File: config.mk
export PLATFORM = ihp-sg13g2
export DESIGN_NAME = keypad_scanner
export DESIGN_NICKNAME = d
export VERILOG_FILES = /design/src/rtl/keypad_pkg.sv /design/src/rtl/keypad_row_sampler.sv /design/src/rtl/keypad_scanner.sv
export SDC_FILE = /design/constraint.sdc
export NUM_CORES = 1
export LEC_CHECK = 0
export BUFFER_PORTS_ARGS = -buffer_cell sg13g2_buf_2
export CORE_MARGIN = 17
export CORE_UTILIZATION = 55
export CTS_CLUSTER_SIZE = 6
export DETAILED_ROUTE_END_ITERATION = 7
export GPL_ROUTABILITY_DRIVEN = 0
export GPL_TIMING_DRIVEN = 0
export PLACE_DENSITY = 0.81
export SLEW_MARGIN = 20
export SYNTH_ARGS = -nofsm -noshare
export SYNTH_HDL_FRONTEND = slang
export SYNTH_SLANG_ARGS = --single-unit
File: constraint.sdc
create_clock -name clk -period 2 [get_ports clk]
set_input_delay 0.1 -clock clk [delete_from_list [all_inputs] [get_ports clk]]
set_output_delay 0.1 -clock clk [all_outputs]
set_load 0.02 [all_outputs]
File: src/rtl/keypad_pkg.sv
// Shared definitions for the 4x4 keypad scanner: FSM encoding, column
// strobe patterns, key legend table and the row priority helper.
package keypad_pkg;

    // FSM encoding
    localparam logic [1:0] ST_SCAN     = 2'd0;
    localparam logic [1:0] ST_DEBOUNCE = 2'd1;
    localparam logic [1:0] ST_HELD     = 2'd2;
    localparam logic [1:0] ST_RELEASE  = 2'd3;

    // Column strobes, active-low one-hot; index 0 drives the MSB low
    localparam logic [3:0]      COLS_OFF = 4'b1111;
    localparam logic [3:0][3:0] COL_PAT  = {4'b1110, 4'b1101, 4'b1011, 4'b0111};

    // Key legend indexed by {row, col}
    localparam logic [15:0][3:0] KEY_MAP = {
        4'hD, 4'hE, 4'hF, 4'h0,   // row 3
        4'hC, 4'h9, 4'h8, 4'h7,   // row 2
        4'hB, 4'h6, 4'h5, 4'h4,   // row 1
        4'hA, 4'h3, 4'h2, 4'h1    // row 0
    };

    function automatic logic [3:0] key_lookup(logic [1:0] row, logic [1:0] col);
        return KEY_MAP[{row, col}];
    endfunction

    // {hit, index} of the lowest-numbered pressed (low) row
    function automatic logic [2:0] first_pressed(logic [3:0] r);
        if (!r[0]) return 3'b100;
        if (!r[1]) return 3'b101;
        if (!r[2]) return 3'b110;
        if (!r[3]) return 3'b111;
        return 3'b000;
    endfunction

endpackage

File: src/rtl/keypad_row_sampler.sv
// Row synchronizer and column-slot timer. beat marks the last clock of a
// slot; rows are only meaningful to the scanner on that clock.
module keypad_row_sampler #(
    parameter int SCAN_COUNTS = 100_000
) (
    input  logic       clk,
    input  logic       reset_n,
    input  logic       enable,
    input  logic [3:0] rows,
    output logic [3:0] rows_sync,
    output logic       beat
);

    localparam int             SW   = (SCAN_COUNTS > 1) ? $clog2(SCAN_COUNTS) : 1;
    localparam logic [SW-1:0]  LAST = SW'(SCAN_COUNTS - 1);

    logic [3:0]    meta;
    logic [SW-1:0] cnt;

    // Two-flop synchronizer; idles high so nothing looks pressed out of reset
    always_ff @(posedge clk) begin
        if (!reset_n) begin
            meta      <= 4'b1111;
            rows_sync <= 4'b1111;
        end else begin
            meta      <= rows;
            rows_sync <= meta;
        end
    end

    // Slot counter, held at zero while scanning is disabled
    always_ff @(posedge clk) begin
        if (!reset_n || !enable) cnt <= '0;
        else if (cnt == LAST)    cnt <= '0;
        else                     cnt <= cnt + 1'b1;
    end

    assign beat = enable && (cnt == LAST);

endmodule

File: src/rtl/keypad_scanner.sv
// 4x4 matrix keypad scanner with debounce on press and release.
// Optional auto-repeat while a key is held: define KEYPAD_REPEAT_EN.
module keypad_scanner
    import keypad_pkg::*;
#(
    parameter int SCAN_COUNTS    = 100_000,
    parameter int DEBOUNCE_BEATS = 4,
    parameter int REPEAT_DELAY   = 500,
    parameter int REPEAT_RATE    = 100
) (
    input  logic       clk,
    input  logic       reset_n,
    input  logic       enable,
    input  logic [3:0] rows,
    output logic [3:0] cols,
    output logic [3:0] key_code,
    output logic       key_valid,
    output logic       key_held
);

    localparam int            DW      = $clog2(DEBOUNCE_BEATS + 1);
    localparam logic [DW-1:0] DB_LAST = DW'(DEBOUNCE_BEATS - 1);

    if (DEBOUNCE_BEATS < 1 || REPEAT_DELAY < 1 || REPEAT_RATE < 1) begin : g_cfg_bad
        $error("keypad_scanner: beat counts must be at least 1");
    end

    logic [3:0]    rows_s;
    logic          beat;
    logic [1:0]    state, st_n;
    logic [1:0]    col_idx, col_n;
    logic [1:0]    row_lat, row_n;
    logic [DW-1:0] dcnt, dcnt_n;
    logic [3:0]    code_n;
    logic          valid_n, held_n;
    logic [2:0]    fp;
    logic          lat_pressed;

    keypad_row_sampler #(.SCAN_COUNTS(SCAN_COUNTS)) u_sampler (
        .clk       (clk),
        .reset_n   (reset_n),
        .enable    (enable),
        .rows      (rows),
        .rows_sync (rows_s),
        .beat      (beat)
    );

    assign fp          = first_pressed(rows_s);
    assign lat_pressed = !rows_s[row_lat];

`ifdef KEYPAD_REPEAT_EN
    localparam int            RW        = $clog2(((REPEAT_DELAY > REPEAT_RATE) ? REPEAT_DELAY : REPEAT_RATE) + 1);
    localparam logic [RW-1:0] RD_LAST   = RW'(REPEAT_DELAY - 1);
    localparam logic [RW-1:0] RR_LAST   = RW'(REPEAT_RATE - 1);
    logic [RW-1:0] rep_cnt, rep_n;
    logic          rep_arm, arm_n;   // first repeat already issued
`endif

    // Next-state logic; everything advances on beats only
    always_comb begin
        st_n    = state;
        col_n   = col_idx;
        row_n   = row_lat;
        dcnt_n  = dcnt;
        code_n  = key_code;
        valid_n = 1'b0;
        held_n  = key_held;
`ifdef KEYPAD_REPEAT_EN
        rep_n   = rep_cnt;
        arm_n   = rep_arm;
`endif
        if (beat) begin
            case (state)
                ST_SCAN: begin
                    if (fp[2]) begin
                        row_n  = fp[1:0];
                        dcnt_n = '0;
                        st_n   = ST_DEBOUNCE;
                    end else begin
                        col_n = col_idx + 2'd1;
                    end
                end
                ST_DEBOUNCE: begin
                    if (!lat_pressed) begin
                        st_n  = ST_SCAN;
                        col_n = col_idx + 2'd1;
                    end else if (dcnt == DB_LAST) begin
                        st_n    = ST_HELD;
                        dcnt_n  = '0;
                        code_n  = key_lookup(row_lat, col_idx);
                        valid_n = 1'b1;
                        held_n  = 1'b1;
                    end else begin
                        dcnt_n = dcnt + 1'b1;
                    end
                end
                ST_HELD: begin
                    if (!lat_pressed) begin
                        dcnt_n = '0;
                        st_n   = ST_RELEASE;
`ifdef KEYPAD_REPEAT_EN
                        rep_n  = '0;
                        arm_n  = 1'b0;
                    end else if (rep_cnt == (rep_arm ? RR_LAST : RD_LAST)) begin
                        valid_n = 1'b1;
                        rep_n   = '0;
                        arm_n   = 1'b1;
                    end else begin
                        rep_n = rep_cnt + 1'b1;
`endif
                    end
                end
                default: begin // ST_RELEASE
                    if (lat_pressed) begin
                        st_n = ST_HELD;
                    end else if (dcnt == DB_LAST) begin
                        st_n   = ST_SCAN;
                        dcnt_n = '0;
                        held_n = 1'b0;
                        col_n  = col_idx + 2'd1;
                    end else begin
                        dcnt_n = dcnt + 1'b1;
                    end
                end
            endcase
        end
    end

    // State and output registers; disable parks the scanner but keeps key_code
    always_ff @(posedge clk) begin
        if (!reset_n) begin
            state     <= ST_SCAN;
            col_idx   <= 2'd0;
            row_lat   <= 2'd0;
            dcnt      <= '0;
            cols      <= COLS_OFF;
            key_code  <= 4'h0;
            key_valid <= 1'b0;
            key_held  <= 1'b0;
        end else if (!enable) begin
            state     <= ST_SCAN;
            col_idx   <= 2'd0;
            row_lat   <= 2'd0;
            dcnt      <= '0;
            cols      <= COLS_OFF;
            key_valid <= 1'b0;
            key_held  <= 1'b0;
        end else begin
            state     <= st_n;
            col_idx   <= col_n;
            row_lat   <= row_n;
            dcnt      <= dcnt_n;
            cols      <= COL_PAT[col_n];
            key_code  <= code_n;
            key_valid <= valid_n;
            key_held  <= held_n;
        end
    end

`ifdef KEYPAD_REPEAT_EN
    // Auto-repeat timer, only runs while in HELD
    always_ff @(posedge clk) begin
        if (!reset_n || !enable) begin
            rep_cnt <= '0;
            rep_arm <= 1'b0;
        end else begin
            rep_cnt <= rep_n;
            rep_arm <= arm_n;
        end
    end
`endif

endmodule

==> results of run 1 <==
==> synthesized netlist by cell type <==
master	count
dfrbpq_1	44
nor2_1	28
nand2_1	18
nand2b_1	15
nand3_1	15
xnor2_1	11
a21oi_1	10
and2_1	9
mux2_1	9
inv_1	8
o21ai_1	8
nand4_1	7
xor2_1	7
a221oi_1	3
and3_1	3
buf_1	3
nor3_1	3
nor4_2	3
or2_1	3
and4_2	2
buf_2	2
buf_4	2
nand3b_1	2
nor4_1	2
or4_1	2
a21o_1	1
and4_1	1
buf_8	1
mux4_1	1
nand2b_2	1
nor2_2	1
nor3_2	1
or2_2	1
or3_2	1
tiehi	1
==> worst min path at each step <==
stage / start / to / slack (ps) / cells after the start
after floorplan: rows[0] / u_sampler.meta[0] / 200 / 1
after global placement: u_sampler.meta[3] / u_sampler.rows_sync[3] / 250 / 1
after detailed placement: u_sampler.meta[1] / u_sampler.rows_sync[1] / 260 / 1
after CTS: rows[1] / u_sampler.meta[1] / 30 / 2
after global routing: rows[1] / u_sampler.meta[1] / 10 / 2
final: rows[1] / u_sampler.meta[1] / 30 / 2
==> per-stage QoR <==
stage / hold slack (ps) / setup WS, ps / power [mW] / std cells
3_3_place_gp: 254.2 / 684.7 / 1.230 / 288
5_1_grt: 12.94 / 532.2 / 1.634 / 307
3_5_place_dp: 257.7 / 643.7 / 1.233 / 294
4_1_cts: 25.59 / 630.5 / 1.594 / 307
2_1_floorplan: 196.8 / 821.0 / 1.219 / 272
6_report: 32.46 / 647.0 / 1.581 / 307
==> power by group through the flow <==
stage / Sequential (mW) / Clock (mW) / Combinational (mW)
2_1_floorplan: 1.19 / 0 / 0.0286
3_3_place_gp: 1.19 / 0 / 0.0399
3_5_place_dp: 1.19 / 0 / 0.0423
4_1_cts: 1.18 / 0.376 / 0.0424
5_1_grt: 1.18 / 0.409 / 0.0502
6_report: 1.18 / 0.361 / 0.0439
==> state kept, by name, indices dropped and copies added, names as in the netlist <==
register / flops
u_sampler.cnt: 17
cols: 4
key_code: 4
u_sampler.meta: 4
u_sampler.rows_sync: 4
dcnt: 3
col_idx: 2
row_lat: 2
state: 2
key_held: 1
key_valid: 1
==> per-layer routing <==
layer	GRT usage, %	up-vias	part of all wire, %	routed length, um
Metal2	15.94	723	55	3203
Metal5	0	-	0	0
Metal3	9.756	26	44	2560
Metal4	0	0	1.9	111
Metal1	-	926	-	-
==> layout by cell type, fill, tap and decap left out, drive strengths merged, types with 4 or more instances in the layout <==
| cell type | count |
|---|---|
| dfrbpq | 44 |
| a21oi | 10 |
| tiehi | 44 |
| nand3 | 15 |
| nor4 | 5 |
| nor2 | 29 |
| o21ai | 8 |
| xor2 | 7 |
| nand2b | 16 |
| and2 | 9 |
| or2 | 4 |
| nand2 | 18 |
| buf | 39 |
| xnor2 | 11 |
| nand4 | 7 |
| inv | 12 |
| mux2 | 9 |
| nor3 | 4 |
==> critical path: cells and delay by family, from the launching register on <==
| family | cells | cell delay, ps |
|---|---|---|
| buffers and inverters | 2 | 290 |
| DFF | 1 | 230 |
| and+or+nand+nor | 5 | 720 |
==> layout make-up <==
cell class / count / area, sq um / area share, %
sequential: 44 / 2156 / 45.41
multi-input combinational: 168 / 1794 / 37.81
tie: 44 / 319.3 / 6.728
timing repair buffer: 22 / 188.7 / 3.976
clock buffer: 9 / 130.6 / 2.752
buffer: 8 / 92.53 / 1.950
inverter: 8 / 43.55 / 0.9174
clock inverter: 4 / 21.77 / 0.4587
==> logic make-up (layout without fill, tap and decap cells) <==
family                 after synthesis  in the layout  share of synthesized area, %
AO/OA/AOI/OAI                       22             22                         5.363
XOR/XNOR                            18             18                         6.383
buffers and inverters               16             51                         3.324
flip-flops                          44             44                         52.66
multiplexers                        10             10                         4.920
other                                1             44                        0.1773
AND/OR/NAND/NOR                    118            118                         27.17
==> summary.txt, run 1 <==
Setup path
  • Worst R2R End: u_sampler.cnt[16]
  • Crit path cell chain: and4_2 -> and2_1 -> nand3_1 -> nand2_1 -> buf_2 -> buf_1 -> nor2_1
  • Crit-path max FO: 8
  • CP Launch Type: flip-flop
  • Critical path required time: 2110 ps
  • Worst setup EP type: flip-flop
  • FF-to-FF setup slack: 650 ps
  • Critical path class: flip-flop to flip-flop
  • Reg2reg start: u_sampler.cnt[0]
  • Start point of the critical path: u_sampler.cnt[0]
  • Critical path's largest stage delay: 230 ps
  • CP Data Arrival Time: 1460 ps
  • Worst reg-to-reg path cell count: 7
  • Worst path slowest cell: dfrbpq_1
  • CP endpoint: u_sampler.cnt[16]

Timing
  • Min Tclk post-route: about 1400 ps
  • Clock Skew: about 6.5 ps
  • RSZ-0062 raised after global routing: no
  • Peak Freq: 0.7391 GHz
  • Max-fanout violation count: 0
  • Final hold vios: 0
  • Tcrit/Tclk final: about 68%
  • Slew Limit Fails: 0
  • Max_slew headroom: 87.13%
  • Number of setup violations in the final report: 0
  • Worst slew pin tran: 322.7 ps
  • TNS Setup: 0 ps

Floorplan
  • Number of I/O pins: 17
  • Initial Utilization: 57.29%
  • Die ar.: 14460 sq um
  • Die Span Y: about 120 um
  • DIE WIDTH: 120.3 um
  • N_taps: 0
  • Core area: just over 7000 sq um
  • FP Rows: 22

Final layout
  • N_diodes: 0
  • Synthesis-to-layout area growth: 15.96%
  • Layout cell share with drive strength beyond 1: 13.03%
  • Final Util: 66.43%
  • Fill cell count: 367
  • Final nets: 312
  • Cell area after layout: 4746 sq um

Power
  • Switching share of power: 14.11%
  • Static leakage: 167.8 nW
  • Sequential Power Share: 74.4%
  • PwrDens: approximately 330 nW/um^2
  • Peak supply drop: 0.002716 V
  • Net Sw Power: 223.1 uW
  • Combinational Power Share: about 2.8%
  • Internal power: 1.358 mW
  • Clock share of power: 22.8%

Clock network
  • Clk slew on worst S/H paths: around 50 ps
  • CTS root buf: buf_4
  • Cts hold-fix bufs: 0
  • Clock Path Buffers: 2
  • Clock Latency Late Sink: 230 ps
  • Post-CTS sizing: 0
  • CTS tree: built
  • Setup bufs post-CTS: 0
  • CTS Sinks: 44
  • H-tree lvl count: 3
  • Number of buffers created by CTS: 9

Logic synthesis
  • Ys Warns: 1
  • Ranking of synthesized cells by area: dfrbpq_1, nor2_1, mux2_1
  • Synth Area per Inst: 17.87 sq um
  • #FFs+latches synth: 44
  • Yosys top cell by area: dfrbpq_1
  • Cell area after synthesis: 4093 sq um
  • Sequential-to-total area share from yosys stat: 52.66%
  • Synth unique cells: 35
  • Synth Instances: 229
  • Area share of the largest cell type after synthesis: 52.66%

Detailed routing
  • DRT iter0 DRCs: 103
  • Vias per Instance: 5.456
  • Final ANT Viol Nets: 0
  • DRT Pass-1 Iters: 4
  • Final wirelength: 5874 um
  • Wire length per cell: 19.13 um
  • # DRC: 0
  • Via count: 1675

Global route
  • Total GRT Usage: 6.246%
  • GRT overflow: 0
  • Vias in the first global route: 1774
  • First-pass GRT wire length: ~10000 um
  • Pin count of the biggest net entering global routing: 9
  • Initial antenna violation count: 0

Run status
  • Status: finished, final reports clean

Placed design
  • Cell Area, Placed: 4594 sq um
  • # port buffers: 16
  • Half-perimeter wire length after placement: 4583 um

Hold path
  • Hold Path Class: input port to flip-flop

Job
  • Maxcap violations: 0
Note: power is estimated with default switching activity, not from simulation.
==> run 2: changes to the inputs <==
CORE_UTILIZATION = 53   (was 55)
PLACE_DENSITY = 0.82   (was 0.81)
clock period = 1.1 ns   (was 2 ns; I/O delays follow)
==> run 2 against run 1 <==
Compared with the run above:
- the run now ends with setup timing unresolved
- setup slack got worse by 760 ps
- critical path depth fell by 2
- first-iteration DRC count rose by 14%
- via count rose by 15%
- sequential share of layout area fell by 4.9 points
- cell count rose by 14%
- power rose by 88%
- global-route usage rose by 0.35 points
- final area rose by 13%
- clock-buffer cell count rose by 3
- fmax rose by 12%
- sequential power rose by 81%
- highest routed layer is now Metal5
==> summary.txt, run 2 (same netlist as run 1, synthesis figures left out) <==
Detailed routing
  • Via count: 1924 (+15%)
  • DR WL Metal3: 2827 um (+10%)
  • DRT iter0 DRCs: 117 (+14%)
  • Wire length on Metal2: 4003 um (+25%)
  • Wire length per cell: 20.61 um (+7.7%)
  • Final ANT Viol Nets: 0 (unchanged)
  • Vias per Instance: 5.481 (+0.47%)
  • # DRC: 0 (unchanged)
  • Metal4 WL: 403 um (+260%)
  • Final wirelength: 7235 um (+23%)
  • DRT Pass-1 Iters: 4 (unchanged)

Global route
  • Vias in the first global route: 1808 (+1.9%)
  • First-pass GRT wire length: 10820 um (+7.4%)
  • Metal2 usage: 17.91% (+2.0 points)
  • Routing usage on Metal4: 0.09646% (+0.096 points)
  • GRT busiest layer: Metal2
  • GRT overflow: 0 (unchanged)
  • Initial antenna violation count: 0 (unchanged)
  • Pin count of the biggest net entering global routing: 9 (unchanged)
  • Grt Metal3 use: 9.395% (-0.36 points)
  • Total GRT Usage: 6.594% (+0.35 points)

Final layout
  • Largest register FFs: 17 (unchanged)
  • N_diodes: 0 (unchanged)
  • Finished Layout Cells: 351 (+14%)
  • Commonest cells after routing, fill and taps aside: tiehi, buf_1, dfrbpq_1, buf_2, nor2_2
  • Fill cell count: 307 (-16%)
  • Final nets: 353 (+13%)
  • Synthesis-to-layout area growth: 31.21%
  • Largest register by flop count: u_sampler.cnt
  • Most common cell after layout, fill and taps aside: tiehi
  • Layout cell share with drive strength beyond 1: 25.64% (+13 points)

Power
  • Static leakage: 153.1 nW (-8.8%)
  • PwrDens: 553.0 nW/um^2 (+66%)
  • Peak supply drop: 0.005826 V (+110%)
  • Tot Pwr: 2.970 mW (+88%)

Timing
  • Setup WS post-layout: -109.7 ps (-756.7 ps)
  • Clock Skew: 5.963 ps (-0.5667 ps)
  • TNS Setup: -1733 ps (-1733 ps)
  • Hold_ws: 51.48 ps (+19.02 ps)
  • Min Tclk post-route: 1210 ps (-143.3 ps)
  • Tcrit/Tclk final: 110.0% (+42 points)
  • RSZ-0062 raised after global routing: yes
  • Final hold vios: 0 (unchanged)
  • Worst slew pin tran: 344.6 ps (+21.90 ps)
  • Max-fanout violation count: 0 (unchanged)
  • Number of setup violations in the final report: 33 (+33)
  • Peak Freq: 0.8267 GHz (+12%)
  • Slew Limit Fails: 0 (unchanged)
  • Max_slew headroom: 86.26% (-0.87 points)

Hold path
  • Hold Path Class: input port to flip-flop

Setup path
  • CP Data Arrival Time: 1310 ps (-150 ps)
  • Critical path required time: 1200 ps (-910 ps)
  • CP Launch Type: flip-flop
  • Critical path class: flip-flop to flip-flop
  • Crit-path max FO: 7 (-1)
  • Worst setup EP type: flip-flop

Floorplan
  • Core area: 7265 sq um (+1.7%)
  • Initial Utilization: 56.34% (-0.94 points)
  • Die Span Y: 121.9 um (+1.3%)
  • Number of I/O pins: 17 (unchanged)
  • FP Rows: 22 (unchanged)
  • DIE WIDTH: 121.9 um (+1.3%)
  • Die ar.: 14850 sq um (+2.7%)
  • N_taps: 0 (unchanged)

Clock network
  • CTS tree: built
  • Clock Latency Late Sink: 230 ps (about the same)
  • CTS root buf: buf_4
  • Number of buffers created by CTS: 9 (unchanged)
  • CTS Sinks: 44 (unchanged)
  • H-tree lvl count: 3 (unchanged)
  • Clk slew on worst S/H paths: 40 ps (about the same)
  • Clock Path Buffers: 2 (unchanged)

Placed design
  • Post-Place Cells: 294 (unchanged)
  • # port buffers: 16 (unchanged)
  • Pre-CTS setup slack: -267.6 ps (-911.3 ps)
  • Half-perimeter wire length after placement: 4612 um (+0.63%)

Job
  • Maxcap violations: 0 (unchanged)

Run status
  • Status: finished, violations left
  • Failing checks: setup timing
-- run 2: cell count changes in the layout (fill, tap and decap cells not counted), sizes merged --
cell	before	now
buf	39	79
dlygate4sd3	0	4
-- run 2: worst paths after layout --
| kind | startpoint | endpoint | slack [ps] | cells after the start |
|---|---|---|---|---|
| worst min-delay path | reset_n | key_code[3] | 50 | 3 |
| worst max-delay path | row_lat[0] | dcnt[0] | -110 | 5 |
| worst min register to register | u_sampler.meta[0] | u_sampler.rows_sync[0] | 260 | 1 |
| worst max register to register | row_lat[0] | dcnt[0] | -110 | 5 |
-- run 2: layer usage --
metal | vias up | part of all wire [%]
Metal1 | 1015 | -
Metal2 | 824 | 55
Metal3 | 83 | 39
Metal4 | 2 | 5.6
Metal5 | - | 0.014
-- run 2: area by class of cell --
class,count,area (sq um),area share (%)
plain buffers,7,99.79,1.858
clock buffers,12,152.4,2.838
clock inverters,4,21.77,0.4054
inverters,8,43.55,0.8108
multi-input cells,168,1918,35.71
flip-flops and latches,44,2175,40.51
tie cells,44,319.3,5.946
repair buffers,64,640.5,11.93
-- run 2: power by group --
| part | internal [mW] | switching [mW] |
|---|---|---|
| registers | 2.13 | 0.00516 |
| logic | 0.0579 | 0.0697 |
| clock network | 0.342 | 0.362 |
-- run 2: stage by stage --
step / area [sq um] / util (%)
detailed placement: 4612 / 63.49
CTS: 5073 / 69.83
finish: 5371 / 73.93
floorplan: 4424 / -
global route: 5371 / 73.93
global placement: 4569 / 62.89
-- run 2: critical path: stages (launching register included) --
cell and delay (ps):
dfrbpq_2 200, mux4_1 320, nand3_1 90, o21ai_1 150
or4_1 230, a21oi_1 90
-- run 2: what timing repair did --
action                                  in CTS  in global routing
pin swaps                                   18                 26
endpoints found under the hold margin        4                  0
setup buffers                               20                 18
endpoints found under the setup margin      29                 32
gates resized for setup                     17                 33
hold buffers                                 4                  0
==> run 3: changes to the inputs <==
ABC_AREA = 1   (was not set)
==> run 3 against run 2 <==
Compared with the run above:
- the run still ends with setup timing unresolved
- first-iteration DRC count decreased by 2.6%
- global-route usage rose by 0.10 points
- clock skew increased by 3.2 ps
- fmax shrank 17%
- sequential share of layout area grew 3.7 points
- die area down 5.1%
- combinational power is 27% lower
- critical path type unchanged
==> summary.txt, run 3 <==
Run status
  • Status: finished, violations left
  • Failing checks: setup timing

Final layout
  • FF+latch area: 2185 sq um (+0.42%)
  • Multi-input logic area: 1546 sq um (-19%)
  • Fill cell count: 300 (-2.3%)
  • Largest register FFs: 17 (unchanged)
  • Layout cell share with drive strength beyond 1: 24.08% (-1.6 points)
  • Final Util: 74.18% (+0.25 points)
  • Final nets: 355 (+0.57%)
  • N_diodes: 0 (unchanged)
  • Most common cell after layout, fill and taps aside: tiehi
  • Largest register by flop count: u_sampler.cnt
  • Commonest cells after routing, fill and taps aside: tiehi, inv_1, buf_1, dfrbpq_1, nor2_1
  • Synthesis-to-layout area growth: 29.93%

Power
  • Clock share of power: 23.7% (about the same)
  • Net Sw Power: 416.8 uW (-4.5%)
  • PwrDens: 592.2 nW/um^2 (+7.1%)
  • Switching share of power: 14.23% (-0.47 points)
  • Sequential Power Share: 73.1% (+1.1 points)
  • Peak supply drop: 0.005778 V (-0.82%)
  • Internal power: 2.512 mW (-0.84%)
  • Combinational Power Share: 3.2% (-1.1 points)
  • Static leakage: 134.1 nW (-12%)

Timing
  • Number of setup violations in the final report: 33 (unchanged)
  • Final hold vios: 0 (unchanged)
  • Max-fanout violation count: 0 (unchanged)
  • Setup WS post-layout: -349.5 ps (-239.8 ps)
  • RSZ-0062 raised after global routing: yes
  • Worst slew pin tran: 181.6 ps (-163.1 ps)
  • Min Tclk post-route: 1449 ps (+239.8 ps)
  • Clock Skew: 9.139 ps (+3.176 ps)
  • Peak Freq: 0.6899 GHz (-17%)
  • Hold_ws: 22.66 ps (-28.82 ps)
  • Slew Limit Fails: 0 (unchanged)
  • Max_slew headroom: 92.76% (+6.5 points)
  • Tcrit/Tclk final: 131.8% (+22 points)

Floorplan
  • N_taps: 0 (unchanged)
  • FP Rows: 21 (-4.5%)
  • Die ar.: 14100 sq um (-5.1%)
  • DIE WIDTH: 118.8 um (-2.6%)
  • Number of I/O pins: 17 (unchanged)
  • Initial Utilization: 57.09% (+0.74 points)
  • Core area: 6668 sq um (-8.2%)
  • Die Span Y: 118.8 um (-2.6%)

Job
  • Maxcap violations: 0 (unchanged)

Global route
  • Total GRT Usage: 6.697% (+0.10 points)
  • GRT overflow: 0 (unchanged)
  • Pin count of the biggest net entering global routing: 9 (unchanged)
  • Vias in the first global route: 1839 (+1.7%)
  • First-pass GRT wire length: 10580 um (-2.3%)
  • Initial antenna violation count: 0 (unchanged)

Setup path
  • Crit path cell chain: inv_2 -> nor3_2 -> nand4_1 -> nor3_2 -> nand4_1 -> nor3_2 -> buf_2 -> buf_1 -> o21ai_1 -> nor2_1
  • Worst path slowest cell: dfrbpq_1
  • Critical path required time: 1200 ps (about the same)
  • Critical path's largest stage delay: 200 ps (-120 ps)
  • CP Launch Type: flip-flop
  • Worst setup EP type: flip-flop
  • Crit-path leading delay family: simple AND/OR/NAND/NOR gates
  • CP bufs+invs: 3 (+3)
  • Critical path class: flip-flop to flip-flop
  • CP dominant cell by count: nor3_2
  • Crit-path max FO: 3 (-4)
  • CP Data Arrival Time: 1550 ps (+240 ps)

Detailed routing
  • Vias per Instance: 5.244 (-4.3%)
  • Via count: 1851 (-3.8%)
  • DRT iter0 DRCs: 114 (-2.6%)
  • DRT Pass-1 Iters: 4 (unchanged)
  • Final ANT Viol Nets: 0 (unchanged)
  • Final wirelength: 6579 um (-9.1%)
  • # DRC: 0 (unchanged)
  • Wire length per cell: 18.64 um (-9.6%)

Clock network
  • Clock Latency Late Sink: 230 ps (about the same)
  • CTS tree: built
  • Number of buffers created by CTS: 9 (unchanged)
  • Clk slew on worst S/H paths: 50 ps (about the same)
  • H-tree lvl count: 3 (unchanged)
  • Clock Path Buffers: 2 (unchanged)
  • CTS root buf: buf_4
  • CTS Sinks: 44 (unchanged)

Logic synthesis
  • Cell area after synthesis: 3807 sq um (-7.0%)
  • Yosys top cell by area: dfrbpq_1
  • Post-synth top cells: dfrbpq_1, inv_1, nor2_1
  • Sequential-to-total area share from yosys stat: 56.63% (+4.0 points)
  • Top FF cell, synth: dfrbpq_1
  • Ranking of synthesized cells by area: dfrbpq_1, nor2_1, inv_1
  • Synth Instances: 245 (+7.0%)
  • Synth Area per Inst: 15.54 sq um (-13%)
  • Ys Warns: 1 (unchanged)
  • Top-count cell post-synth: dfrbpq_1
  • #FFs+latches synth: 44 (unchanged)
  • Synth unique cells: 23 (-34%)
  • Area share of the largest cell type after synthesis: 56.63% (+4.0 points)

Placed design
  • # port buffers: 16 (unchanged)
  • Half-perimeter wire length after placement: 4556 um (-1.2%)
  • Pre-CTS setup slack: -601.2 ps (-333.7 ps)

Hold path
  • Hold Path Class: input port to flip-flop
==> run 3: cell count changes after synthesis, sizes merged, moves of 5 or more <==
cell and delta:
buf -5, a21oi +8, mux2 -9, nor2b +6, inv +32, xnor2 -10
nand2b -7, xor2 -5, nand2 +7, and2 -5, nand3 -8, nor3 +18
==> run 3: layout make-up <==
type / count / area share (%)
clock inverters: 4 / 0.4402
plain buffers: 2 / 0.2935
multi-input cells: 157 / 31.25
tie cells: 44 / 6.456
flip-flops and latches: 44 / 44.17
clock buffers: 12 / 3.081
inverters: 40 / 4.622
repair buffers: 50 / 9.685
==> run 3: per-layer routing <==
metal,wire (um),track usage (%),vias to the layer above
Metal5,28,0,-
Metal1,-,-,1008
Metal2,3877,18.07,791
Metal4,252,0.2015,2
Metal3,2420,9.592,50
==> run 3: final timing paths <==
kind                                        start                endpoint  slack (ps)  depth (start not counted)
worst max register to register   u_sampler.cnt[2]       u_sampler.cnt[14]        -350                         10
worst min register to register  u_sampler.meta[3]  u_sampler.rows_sync[3]         270                          1
worst min-delay path                      reset_n             key_code[2]          20                          3
worst max-delay path             u_sampler.cnt[2]       u_sampler.cnt[14]        -350                         10
==> run 3: power groups by stage <==
stage	sequential (mW)	clock [mW]	combinational, mW
after floorplan	2.16	0	0.0461
after global placement	2.16	0	0.0636
after detailed placement	2.16	0	0.0692
after CTS	2.14	0.720	0.0868
after global routing	2.14	0.785	0.104
final	2.14	0.695	0.0935
==> run 3: logic make-up (layout without fill, tap and decap cells) <==
group           after synthesis  count (layout)  share of synthesized area (%)
simple gates                120             120                          27.31
other cells                   1              44                         0.1907
flops                        44              44                          56.63
buf+inv                      43             108                          6.292
xor+xnor                      3               3                          1.144
compound gates               34              34                          8.436
==> run 3: tightest hold or removal path: stages <==
cell and delay (ps):
buf_2 80, o21ai_1 40, a21oi_1 40
==> run 3: through the flow <==
stage               cells  power [mW]  TNS [ps]  cell area, sq um
floorplan             288       2.210    -961.3              4162
detailed placement    308       2.233     -9215              4336
global route          353       3.027     -9124              4946
CTS                   346       2.944     -5298              4795
finish                353       2.929     -5155              4946
global placement      304       2.228     -4896              4307
==> run 3: repair_timing <==
item / CTS / global route
pin swaps: 19 / 19
setup buffers: 21 / 10
hold buffers: 4 / 0
gates resized for setup: 25 / 27
hold endpoints to repair: 4 / 0
endpoints found under the setup margin: 34 / 34
